## src/rtl/aud_pkg.sv

```systemverilog
// Shared types and sizing for the audio recorder: sample/address widths and the capture FSM states.
package aud_pkg;

    localparam int unsigned SAMPLE_W = 16;
    localparam int unsigned ADDR_W   = 20;
    localparam int unsigned CNT_W    = 4;

    localparam logic [ADDR_W-1:0] ADDR_MAX_DEFAULT = 20'hFFFFF;

    typedef enum logic [2:0] {
        S_IDLE,
        S_WAIT_LOW,
        S_WAIT_HIGH,
        S_SKIP,
        S_SHIFT,
        S_STORE,
        S_PAUSE
    } state_e;

endpackage

```

## src/rtl/i2s_rx_shifter.sv

```systemverilog
// Serial-to-parallel shifter for one I2S word, MSB first, with a down-counting bit counter.
module i2s_rx_shifter
    import aud_pkg::*;
(
    input  logic                clk,
    input  logic                rst_n,
    input  logic                load,
    input  logic                clear,
    input  logic                shift_en,
    input  logic                sdata,
    output logic [SAMPLE_W-1:0] word,
    output logic                done
);

    logic [SAMPLE_W-1:0] sr_q;
    logic [CNT_W-1:0]    cnt_q;

    // word and done describe the edge in progress, so the caller can latch the
    // completed sample on the same edge that shifts in its last bit.
    assign word = {sr_q[SAMPLE_W-2:0], sdata};
    assign done = shift_en && (cnt_q == '0);

    always_ff @(posedge clk or negedge rst_n) begin
        if (!rst_n) begin
            sr_q  <= '0;
            cnt_q <= CNT_W'(SAMPLE_W - 1);
        end else if (clear) begin
            sr_q  <= '0;
            cnt_q <= CNT_W'(SAMPLE_W - 1);
        end else if (load) begin
            cnt_q <= CNT_W'(SAMPLE_W - 1);
        end else if (shift_en) begin
            sr_q  <= word;
            cnt_q <= cnt_q - CNT_W'(1);
        end
    end

endmodule

```

## src/rtl/aud_recorder.sv

```systemverilog
// Left-channel I2S capture into SRAM: start/pause/stop control, frame alignment and address counting.
module aud_recorder
    import aud_pkg::*;
#(
    parameter logic [ADDR_W-1:0] ADDR_MAX = ADDR_MAX_DEFAULT
) (
    input  logic                i_bclk,
    input  logic                i_rst_n,
    input  logic                i_lrc,
    input  logic                i_start,
    input  logic                i_pause,
    input  logic                i_stop,
    input  logic                i_data,
    output logic [ADDR_W-1:0]   o_address,
    output logic [SAMPLE_W-1:0] o_data,
    output logic                o_we,
    output logic                o_full
);

    state_e              state;
    logic                active;
    logic                sh_clear;
    logic                sh_load;
    logic                sh_shift;
    logic [SAMPLE_W-1:0] sh_word;
    logic                sh_done;

    // States a pause request may interrupt; a write in S_STORE always completes.
    assign active = (state == S_WAIT_LOW) || (state == S_WAIT_HIGH) ||
                    (state == S_SKIP) || (state == S_SHIFT);

    always_comb begin
        sh_clear = i_stop || (i_pause && active);
        sh_load  = !sh_clear && (state == S_SKIP);
        sh_shift = !sh_clear && (state == S_SHIFT);
    end

    i2s_rx_shifter u_shifter (
        .clk      (i_bclk),
        .rst_n    (i_rst_n),
        .load     (sh_load),
        .clear    (sh_clear),
        .shift_en (sh_shift),
        .sdata    (i_data),
        .word     (sh_word),
        .done     (sh_done)
    );

    always_ff @(posedge i_bclk or negedge i_rst_n) begin
        if (!i_rst_n) begin
            state     <= S_IDLE;
            o_address <= '0;
            o_data    <= '0;
            o_we      <= 1'b0;
            o_full    <= 1'b0;
        end else begin
            o_we <= 1'b0;
            if (i_stop) begin
                state     <= S_IDLE;
                o_address <= '0;
                o_full    <= 1'b0;
            end else begin
                unique case (state)
                    S_IDLE: begin
                        if (i_start && !i_pause && !o_full) state <= S_WAIT_LOW;
                    end
                    S_WAIT_LOW: begin
                        if (i_pause)     state <= S_PAUSE;
                        else if (!i_lrc) state <= S_WAIT_HIGH;
                    end
                    S_WAIT_HIGH: begin
                        if (i_pause)    state <= S_PAUSE;
                        else if (i_lrc) state <= S_SKIP;
                    end
                    S_SKIP: begin
                        state <= i_pause ? S_PAUSE : S_SHIFT;
                    end
                    S_SHIFT: begin
                        if (i_pause) begin
                            state <= S_PAUSE;
                        end else if (sh_done) begin
                            o_data <= sh_word;
                            o_we   <= 1'b1;
                            state  <= S_STORE;
                        end
                    end
                    S_STORE: begin
                        if (o_address == ADDR_MAX) begin
                            o_full <= 1'b1;
                            state  <= S_IDLE;
                        end else begin
                            o_address <= o_address + ADDR_W'(1);
                            state     <= i_pause ? S_PAUSE : S_WAIT_LOW;
                        end
                    end
                    S_PAUSE: begin
                        if (i_start && !i_pause) state <= S_WAIT_LOW;
                    end
                    default: state <= S_IDLE;
                endcase
            end
        end
    end

endmodule

```

## config.mk

```make
export PLATFORM = asap7
export DESIGN_NAME = aud_recorder
export DESIGN_NICKNAME = d
export VERILOG_FILES = /design/src/rtl/aud_pkg.sv /design/src/rtl/i2s_rx_shifter.sv /design/src/rtl/aud_recorder.sv
export SDC_FILE = /design/constraint.sdc
export NUM_CORES = 1
export LEC_CHECK = 0
export BUFFER_PORTS_ARGS = -buffer_cell BUFx2_ASAP7_75t_R
export CAP_MARGIN = 20
export CORE_ASPECT_RATIO = 1.75
export CORE_MARGIN = 1.2
export CORE_UTILIZATION = 45
export CORNER = BC
export CTS_BUF_LIST = BUFx8_ASAP7_75t_R
export DETAILED_ROUTE_END_ITERATION = 8
export PLACE_DENSITY_LB_ADDON = 0.08
export RECOVER_POWER = 50
export SLEW_MARGIN = 40
export SYNTH_ARGS = -nofsm -noshare
export SYNTH_HDL_FRONTEND = slang
export SYNTH_HIERARCHICAL = 1
export SYNTH_MINIMUM_KEEP_SIZE = 0
export SYNTH_SLANG_ARGS = --single-unit
```

## constraint.sdc

```tcl
# times in ps, capacitances in fF
create_clock -name i_bclk -period 370 [get_ports i_bclk]
set_input_delay 74 -clock i_bclk [delete_from_list [all_inputs] [get_ports i_bclk]]
set_output_delay 74 -clock i_bclk [all_outputs]
set_load 5 [all_outputs]
```

Yosys cells after proc, flatten, opt, wreduce, memory -nomap -nowiden
Cells that the tools add are included.
Widths: inputs -> output; s select.
{"block": "op_classes", "n_addsub": 2, "n_eq_ne": 14, "n_mux": 29, "bitwise_logic": 2, "n_reduce_logical": 24}
{"op": "$mux 20", "n": 3}
{"op": "$mux 15", "n": 3}
{"op": "$mux 3", "n": 11}
{"op": "$pmux 3 s7", "n": 1}
{"op": "$add 20x1->20 const B", "n": 1}
{"op": "$eq 20x20->1 const B", "n": 1}
{"op": "$mux 4", "n": 3}
{"op": "$ne 4x4->1 const B", "n": 3}
{"op": "$eq 3x3->1 const B", "n": 3}
{"op": "$mux 1", "n": 7}
{"op": "$eq 3x2->1 const B", "n": 2}
{"op": "$logic_and 1x1->1", "n": 6}
{"op": "$ne 3x3->1 const B", "n": 2}
{"op": "$reduce_and 2->1", "n": 3}
{"op": "$reduce_bool 2->1", "n": 3}
{"op": "$reduce_and 5->1", "n": 1}
{"op": "$logic_not 4->1", "n": 1}
{"op": "$logic_or 1x1->1", "n": 4}
{"op": "$ne 2x2->1 const B", "n": 2}
{"op": "$reduce_and 4->1", "n": 1}
{"op": "$sub 4x1->4 const B", "n": 1}
{"op": "$eq 3x1->1 const B", "n": 1}
{"op": "$logic_not 1->1", "n": 3}
{"op": "$logic_not 3->1", "n": 1}
{"op": "3 further kinds", "n": 4}
{"block": "word_totals", "register_bits": 60, "input_bits": 7, "output_inout_bits": 38}

Longest topological paths before layout
Gate-level depths: netlist of the first run.
{"block": "depth", "word_depth": 13, "depth_mapped": 12}

Hierarchy
The synthesis of the first run kept the hierarchy.
{"mod": "aud_recorder", "n_inst": 1, "cells_per_inst": 242, "area_each_um2": 33.403}
{"mod": "i2s_rx_shifter", "n_inst": 1, "cells_per_inst": 72, "area_each_um2": 12.612}

Worst setup path before layout of the first run
No wires, ideal clock.
{"block": "synth_timing", "path_kind": "input to register", "from": "input port i_pause", "to": "register o_data[10]", "setup_time_ps": 14.7, "arrival_ps": 267.3, "t_required_ps": 355.3, "slack_ps": 87.9, "cell_stages": 10, "path_cell_list": "BUFx2 -> OR3x1 -> INVx1 -> AND4x2 -> AND2x2 -> INVx1 -> OR4x2 -> INVx3 -> BUFx4f -> AO21x1"}
{"block": "synth_between", "elab_chain_len": 6, "elab_cells_between_ends": 7, "cone_classes": "bitwise (1); reduce/logical (6)"}
{"item": "from (decl)", "line": "aud_recorder.sv:11", "rtl": "input logic i_pause,"}
{"item": "$logic_and 1x1->1", "line": "aud_recorder.sv:33", "rtl": "sh_clear = i_stop || (i_pause && active);"}
{"item": "$logic_or 1x1->1", "line": "aud_recorder.sv:33"}
{"item": "$logic_not 1->1", "line": "aud_recorder.sv:35", "rtl": "sh_shift = !sh_clear && (state == S_SHIFT);"}
{"item": "$logic_and 1x1->1", "line": "aud_recorder.sv:35"}
{"item": "via sh_shift", "line": "aud_recorder.sv:24", "rtl": "logic sh_shift;"}
{"item": "$logic_and 1x1->1", "line": "i2s_rx_shifter.sv:21", "rtl": "assign done = shift_en && (cnt_q == '0);"}
{"item": "via sh_done", "line": "aud_recorder.sv:26", "rtl": "logic sh_done;"}
{"item": "$reduce_and 4->1 (no source line)"}
{"item": "to (signal assigned)", "line": "aud_recorder.sv:82", "rtl": "o_data <= sh_word;"}
{"item": "to (decl)", "line": "aud_recorder.sv:15", "rtl": "output logic [SAMPLE_W-1:0] o_data,"}
The timed path passes the listed nets, and every way through them passes these cells.
A chain may end at the register's enable or synchronous reset.

Worst setup path after layout of the first run
{"block": "layout_timing", "from": "register state[1]", "to": "register o_data[10]"}
{"block": "layout_between", "elab_chain_len": 10, "elab_cells_between_ends": 13, "cone_classes": "eq/ne (4); reduce/logical (9)"}
{"item": "from (decl)", "line": "aud_recorder.sv:20", "rtl": "state_e state;"}
{"item": "from (signal assigned)", "line": "aud_recorder.sv:76", "rtl": "state <= i_pause ? S_PAUSE : S_SHIFT;"}
{"item": "from (signal assigned)", "line": "aud_recorder.sv:93", "rtl": "state <= i_pause ? S_PAUSE : S_WAIT_LOW;"}
{"item": "$eq 3x1->1 / $eq 3x2->1 (equally long branches)", "line": "aud_recorder.sv:29", "rtl": "assign active = (state == S_WAIT_LOW) || (state == S_WAIT_HIGH) ||"}
{"item": "$logic_or 1x1->1 (2 in a row)", "line": "aud_recorder.sv:29"}
{"item": "$logic_or 1x1->1", "line": "aud_recorder.sv:30", "rtl": "(state == S_SKIP) || (state == S_SHIFT);"}
{"item": "$logic_and 1x1->1", "line": "aud_recorder.sv:33"}
{"item": "$logic_or 1x1->1", "line": "aud_recorder.sv:33"}
{"item": "$logic_not 1->1", "line": "aud_recorder.sv:35"}
{"item": "$logic_and 1x1->1 *", "line": "aud_recorder.sv:35"}
{"item": "via sh_shift", "line": "aud_recorder.sv:24"}
{"item": "$logic_and 1x1->1 *", "line": "i2s_rx_shifter.sv:21"}
{"item": "via sh_done", "line": "aud_recorder.sv:26"}
{"item": "$reduce_and 4->1 (no source line) *"}
The timed path passes the listed nets; every way through them passes the cells marked *.

==> metrics.cfg, run 1 <==
[clock_network]
cts_tree=built
cts_buffers=9
h-tree-depth=3
post-cts-setup-buffers=0
clock_path_buffers=2
clk_pin_slew_ps=11
cts-hold-fix-buffers=0
cts_resized=0
clock_latency_ps=40
cts_root_buf=BUFx8
clock_sinks=60

[logic_synthesis]
netlist_instances=314
ys_types=39
yosys_warnings=33
yosysSeqAreaShare_pct=49.4
ys_ff_latch=60
async_reset_ff_share_pct=100
syn_area_um2=46.0
syn_avg_cell_area_um2=0.147
ys_dominant_reg_cell=DFFASRHQNx1

[route]
m3_length_um=457
vias=3008
viasPerCell=5.85
remaining_drc_errors=0
wl_um=828
routedWlPerCell_um=1.61
drt_pass1_iterations=4
drt_iter0_drc=59
ant_nets=0
drt-m2-wl_um=282
wl_m4_um=60
routed.top_layer=M5

[timing]
finalCritPeriodShare_pct=85.9
relSlewSlack_pct=47.6
finalClockSkew_ps=2.53
post-route-min-period_ps=318
fmax_mhz=3150
worstMarginPinSlew_ps=168
slew_violations=0
whs_ps=39.3
hold_viol=0
setup_ws_ps=52.3
rsz0062_at_grt=no
setup_viol_count_final=0
setup_tns_ps=0

[setup_path]
crit_top_cell=INVx1
worstPathCellList=NAND2x1 -> OR2x2 -> OR3x1 -> INVx1 -> AND4x2 -> AND2x2 -> INVx1 -> OR4x2 -> INVx3 -> AO21x1
required_ps=396
critPathMaxStageDelay_ps=64
critPathMaxFanout=17
slowest_stage=DFFASRHQNx1
cp_data_arrival_time_ps=343
crit_type=reg2reg
cp-end-kind=register
crit_path_start_kind=register

[layout]
antenna_cells=0
nets=420
syn_to_final_growth_pct=19.2
layout-drive-gt1-share_pct=28.9
layoutNonFillerInstCount=514
layout_common_cells=INVx1, DFFASRHQNx1, TIEHIx1
layout_commonest_cell=INVx1

[global_route]
grt_pass1_vias=2824
grt_pass1_wl_mm=1.38
grt_use_total_pct=6.90
grt_remaining_overflow=0
grt_max_degree=48

[placement]
gp_congestion=0.528
post-place-ws_ps=56.2
dp_cells=498
port_buffers=44
hpwl_um=613

[floorplanning]
start_util_pct=47.0
row_count=48
core_um2=98.0
dieHeight_um=15.8
die-width_um=10.0
die_area_um2=158
ios=45

[power_and_ir_drop]
finalPower_mw=0.506
p_leak_nw=24.9
power.density_nw_per_um2=9220
ir_drop_v=0.00272

[worst_hold_path]
hold_class=reg2reg

[run_status]
status=finished, final reports clean

[run]
drv_cap=0

power by group:
group	leakage (nW)	switching [mW]	internal, mW
clock network	1.75	0.0973	0.128
logic	17.0	0.0779	0.0493
registers	6.09	0.00574	0.148
logic make-up after synthesis:
| family | count (synthesis) | synth area share [%] |
|---|---|---|
| xor gates and xnor gates | 10 | 3.49 |
| DFF | 60 | 49.4 |
| AOI/OAI and AO/OA | 66 | 16.5 |
| buffers and inverters | 83 | 10.9 |
| other | 2 | 0.190 |
| and+or+nand+nor | 93 | 19.5 |
metrics by stage:
step / utilization [%] / area [um2]
after floorplan: - / 48.6
after global placement: 53.9 / 52.8
after detailed placement: 53.9 / 52.8
after CTS: 56.0 / 54.9
after global routing: 56.0 / 54.9
final: 56.0 / 54.9
sequential cells by signal, indices dropped and copies added, names as in the netlist:
name,flops
o_address,20
o_data,16
o_full,1
o_we,1
state,3
u_shifter/cnt_q,4
u_shifter/sr_q,15
routing by layer:
metal | global-route usage (%) | up-vias
M7 | 0 | -
M6 | 0 | 0
M5 | 2.63 | 0
M4 | 2.53 | 27
M3 | 14.7 | 151
M2 | 13.7 | 1663
M1 | - | 1167
critical path: cells and delay by family (launching register included):
| family | cells | cell delay [ps] |
|---|---|---|
| compound gates | 1 | 18 |
| simple gates | 6 | 161 |
| buf+inv | 3 | 51 |
| flops | 1 | 64 |
path summary, 6_finish.rpt:
kind	startpoint	endpoint	slack [ps]	depth (start not counted)
max in group asynchronous	i_rst_n	o_data[5]	236	2
min	u_shifter/sr_q[14]	u_shifter/sr_q[14]	39	1
max reg2reg	state[1]	o_data[10]	52	10
max	state[1]	o_data[10]	52	10
min reg2reg	u_shifter/sr_q[14]	u_shifter/sr_q[14]	39	1
min in group asynchronous	i_rst_n	u_shifter/sr_q[9]	68	1
synthesized netlist by cell type (all sizes together) (2+ instances only):
master / n / area, um2
INV: 66 / 2.95
DFFASRHQN: 60 / 22.7
AO21: 27 / 2.38
AND2: 24 / 2.10
OR3: 22 / 1.97
OAI22: 18 / 2.62
BUF: 17 / 2.06
AND3: 11 / 0.977
XNOR2: 9 / 1.44
OAI21: 7 / 0.816
OR4: 7 / 0.744
NAND2: 6 / 0.525
NOR2: 6 / 0.525
OA211: 6 / 0.700
OR5: 5 / 0.612
OR2: 4 / 0.350
AND4: 3 / 0.321
AOI21: 3 / 0.350
AND5: 2 / 0.233
NAND3: 2 / 0.321
OA21: 2 / 0.204
TIEHI: 2 / 0.0875
final cells by class:
| type | instances | area, um2 |
|---|---|---|
| Fill cell | 570 | 43.1 |
| Sequential cell | 60 | 22.7 |
| Multi-Input combinational cell | 169 | 18.2 |
| Timing Repair Buffer | 47 | 3.46 |
| Inverter | 66 | 2.95 |
| Tap cell | 96 | 2.80 |
| Tie cell | 60 | 2.62 |
| Clock buffer | 10 | 1.75 |
| Clock inverter | 6 | 0.379 |
Power figures use the tool's default switching activity.
==> run 2: changes to the inputs <==
--- a/config.mk
+++ b/config.mk
@@ -7,12 +7,13 @@
 export LEC_CHECK = 0
 export BUFFER_PORTS_ARGS = -buffer_cell BUFx2_ASAP7_75t_R
 export CAP_MARGIN = 20
-export CORE_ASPECT_RATIO = 1.75
+export CORE_ASPECT_RATIO = 1.4
 export CORE_MARGIN = 1.2
 export CORE_UTILIZATION = 45
 export CORNER = BC
 export CTS_BUF_LIST = BUFx8_ASAP7_75t_R
 export DETAILED_ROUTE_END_ITERATION = 8
+export GPL_TIMING_DRIVEN = 0
 export PLACE_DENSITY_LB_ADDON = 0.08
 export RECOVER_POWER = 50
 export SLEW_MARGIN = 40
@@ -21,3 +22,4 @@
 export SYNTH_HIERARCHICAL = 1
 export SYNTH_MINIMUM_KEEP_SIZE = 0
 export SYNTH_SLANG_ARGS = --single-unit
+export TNS_END_PERCENT = 50
==> run 2 against run 1 <==
Effect of this change: global-route usage is 0.45 points lower; combinational power is 13% higher; non-clock buffer count is 14 higher; final cell count is 0.78% higher; critical endpoint is now o_data[9]; critical path depth is 2 higher; register-to-register slack better by 16 ps; fmax is 5.5% higher; highest routed layer unchanged; die area is 0.78% lower; clock power is 4% higher; first-iteration DRC count is 37% lower; clock skew is 0.39 ps higher; flip-flop and latch count stayed put.
==> metrics.cfg, run 2 (synthesis results as in run 1) <==
[run_status]
status=finished, final reports clean

[clock_network]
clock_sinks=60
cts-hold-fix-buffers=0
cts_tree=built
clock_path_buffers=2
cts_buffers=9
clk_pin_slew_ps=11
cts_resized=0
clock_latency_ps=40
post-cts-setup-buffers=0
h-tree-depth=3
cts_root_buf=BUFx8

[timing]
slew_violations=0
setup_viol_count_final=0
whs_ps=35.9
post-route-min-period_ps=301
setup_ws_ps=68.7
worstMarginPinSlew_ps=87.8
finalCritPeriodShare_pct=81.4
hold_viol=0
relSlewSlack_pct=72.6
finalClockSkew_ps=2.92
setup_tns_ps=0
fmax_mhz=3320
rsz0062_at_grt=no

[floorplanning]
die_area_um2=157
row_count=43
start_util_pct=46.7
core_um2=98.4
ios=45
die-width_um=10.9
dieHeight_um=14.4

[layout]
antenna_cells=0
max_flop_register=o_address
fill_cells=550
largest_reg_flops=20
layout_commonest_cell=INVx1
layoutNonFillerInstCount=518
layout-drive-gt1-share_pct=31.5
fin_area_um2=56.5
nets=434
layout_common_cells=INVx1, DFFASRHQNx1, TIEHIx1
syn_to_final_growth_pct=22.8
top_regs=o_address: 20 flops, o_data: 16 flops, u_shifter/sr_q: 15 flops

[worst_hold_path]
hold_class=in2async

[route]
ant_nets=0
viasPerCell=5.94
drt_iter0_drc=37
remaining_drc_errors=0
vias=3079
routedWlPerCell_um=1.55
drt_pass1_iterations=4
wl_um=801

[global_route]
grt_pass1_wl_mm=1.33
grt_use_total_pct=6.45
grt_remaining_overflow=0
grt_pass1_vias=2899
grt_max_degree=27

[placement]
dp_cells=502
post-place-ws_ps=69.6
placed_cell_area_um2=54.8
hpwl_um=615
port_buffers=42
gp_congestion=0.529

[power_and_ir_drop]
ir_drop_v=0.00338
p_leak_nw=27.7
power.density_nw_per_um2=9370

[setup_path]
required_ps=396
crit_type=reg2reg
rrSetupSlack_ps=69
rr_worst_depth=12
cp_data_arrival_time_ps=327
regToRegStartpoint=state[1]
critPathMaxFanout=10
critPathLaunch=state[1]
r2r-end=o_data[9]
cp-end-kind=register
crit_path_start_kind=register

[run]
drv_cap=0

==> run 2: cell count changes in the layout (fill, tap and decap cells not counted) <==
| cell | change |
|---|---|
| BUFx12f | +2 |
| BUFx2 | +4 |
| BUFx3 | +2 |
| BUFx4f | +2 |
| BUFx6f | +4 |
| BUFx8 | +1 |
| INVx1 | -1 |
| INVx2 | +1 |
| INVx3 | -1 |
==> run 2: worst max-delay path by stage <==
stage	end	slack [ps]	cells after the start
floorplan	o_data[10]	88	10
global placement	o_data[9]	72	10
detailed placement	o_data[9]	70	10
CTS	o_data[9]	70	12
global route	o_data[9]	57	12
finish	o_data[9]	69	12
==> run 2: layer usage <==
layer / routed length [um] / global-route usage [%]
M6: 0 / 0
M5: 31 / 2.88
M2: 292 / 12.6
M7: 0 / 0
M3: 416 / 13.5
M4: 61 / 2.52
==> run 2: critical path, cell delays in order, from the launching register on <==
cell	delay [ps]
DFFASRHQNx1	39
BUFx3	21
NAND2x1	15
OR2x2	22
OR3x1	21
INVx1	19
AND4x2	30
AND2x2	17
INVx1	5
OR4x2	42
INVx3	16
BUFx4f	20
AO21x1	15
==> run 2: final cells by class <==
| cell class | instances | area (um2) | share of cell area, % |
|---|---|---|---|
| Tie cell | 60 | 2.62 | 4.65 |
| Multi-Input combinational cell | 169 | 18.2 | 32.2 |
| Clock buffer | 11 | 1.92 | 3.41 |
| Buffer | 17 | 2.06 | 3.64 |
| Clock inverter | 5 | 0.321 | 0.568 |
| Inverter | 66 | 2.95 | 5.21 |
| Timing Repair Buffer | 44 | 3.21 | 5.68 |
| Sequential cell | 60 | 22.7 | 40.3 |
| Tap cell | 86 | 2.51 | 4.44 |
==> run 2: per-stage QoR <==
step | util [%] | power, mW
after floorplan | - | 0.282
after global placement | 55.0 | 0.297
after detailed placement | 55.6 | 0.301
after CTS | 57.9 | 0.535
after global routing | 57.4 | 0.547
final | 57.4 | 0.529
==> run 2: power by group <==
group,leakage (nW),switching [mW],internal (mW)
Sequential,6.09,0.00310,0.148
Combinational,19.7,0.0817,0.0621
Clock,1.87,0.0959,0.139
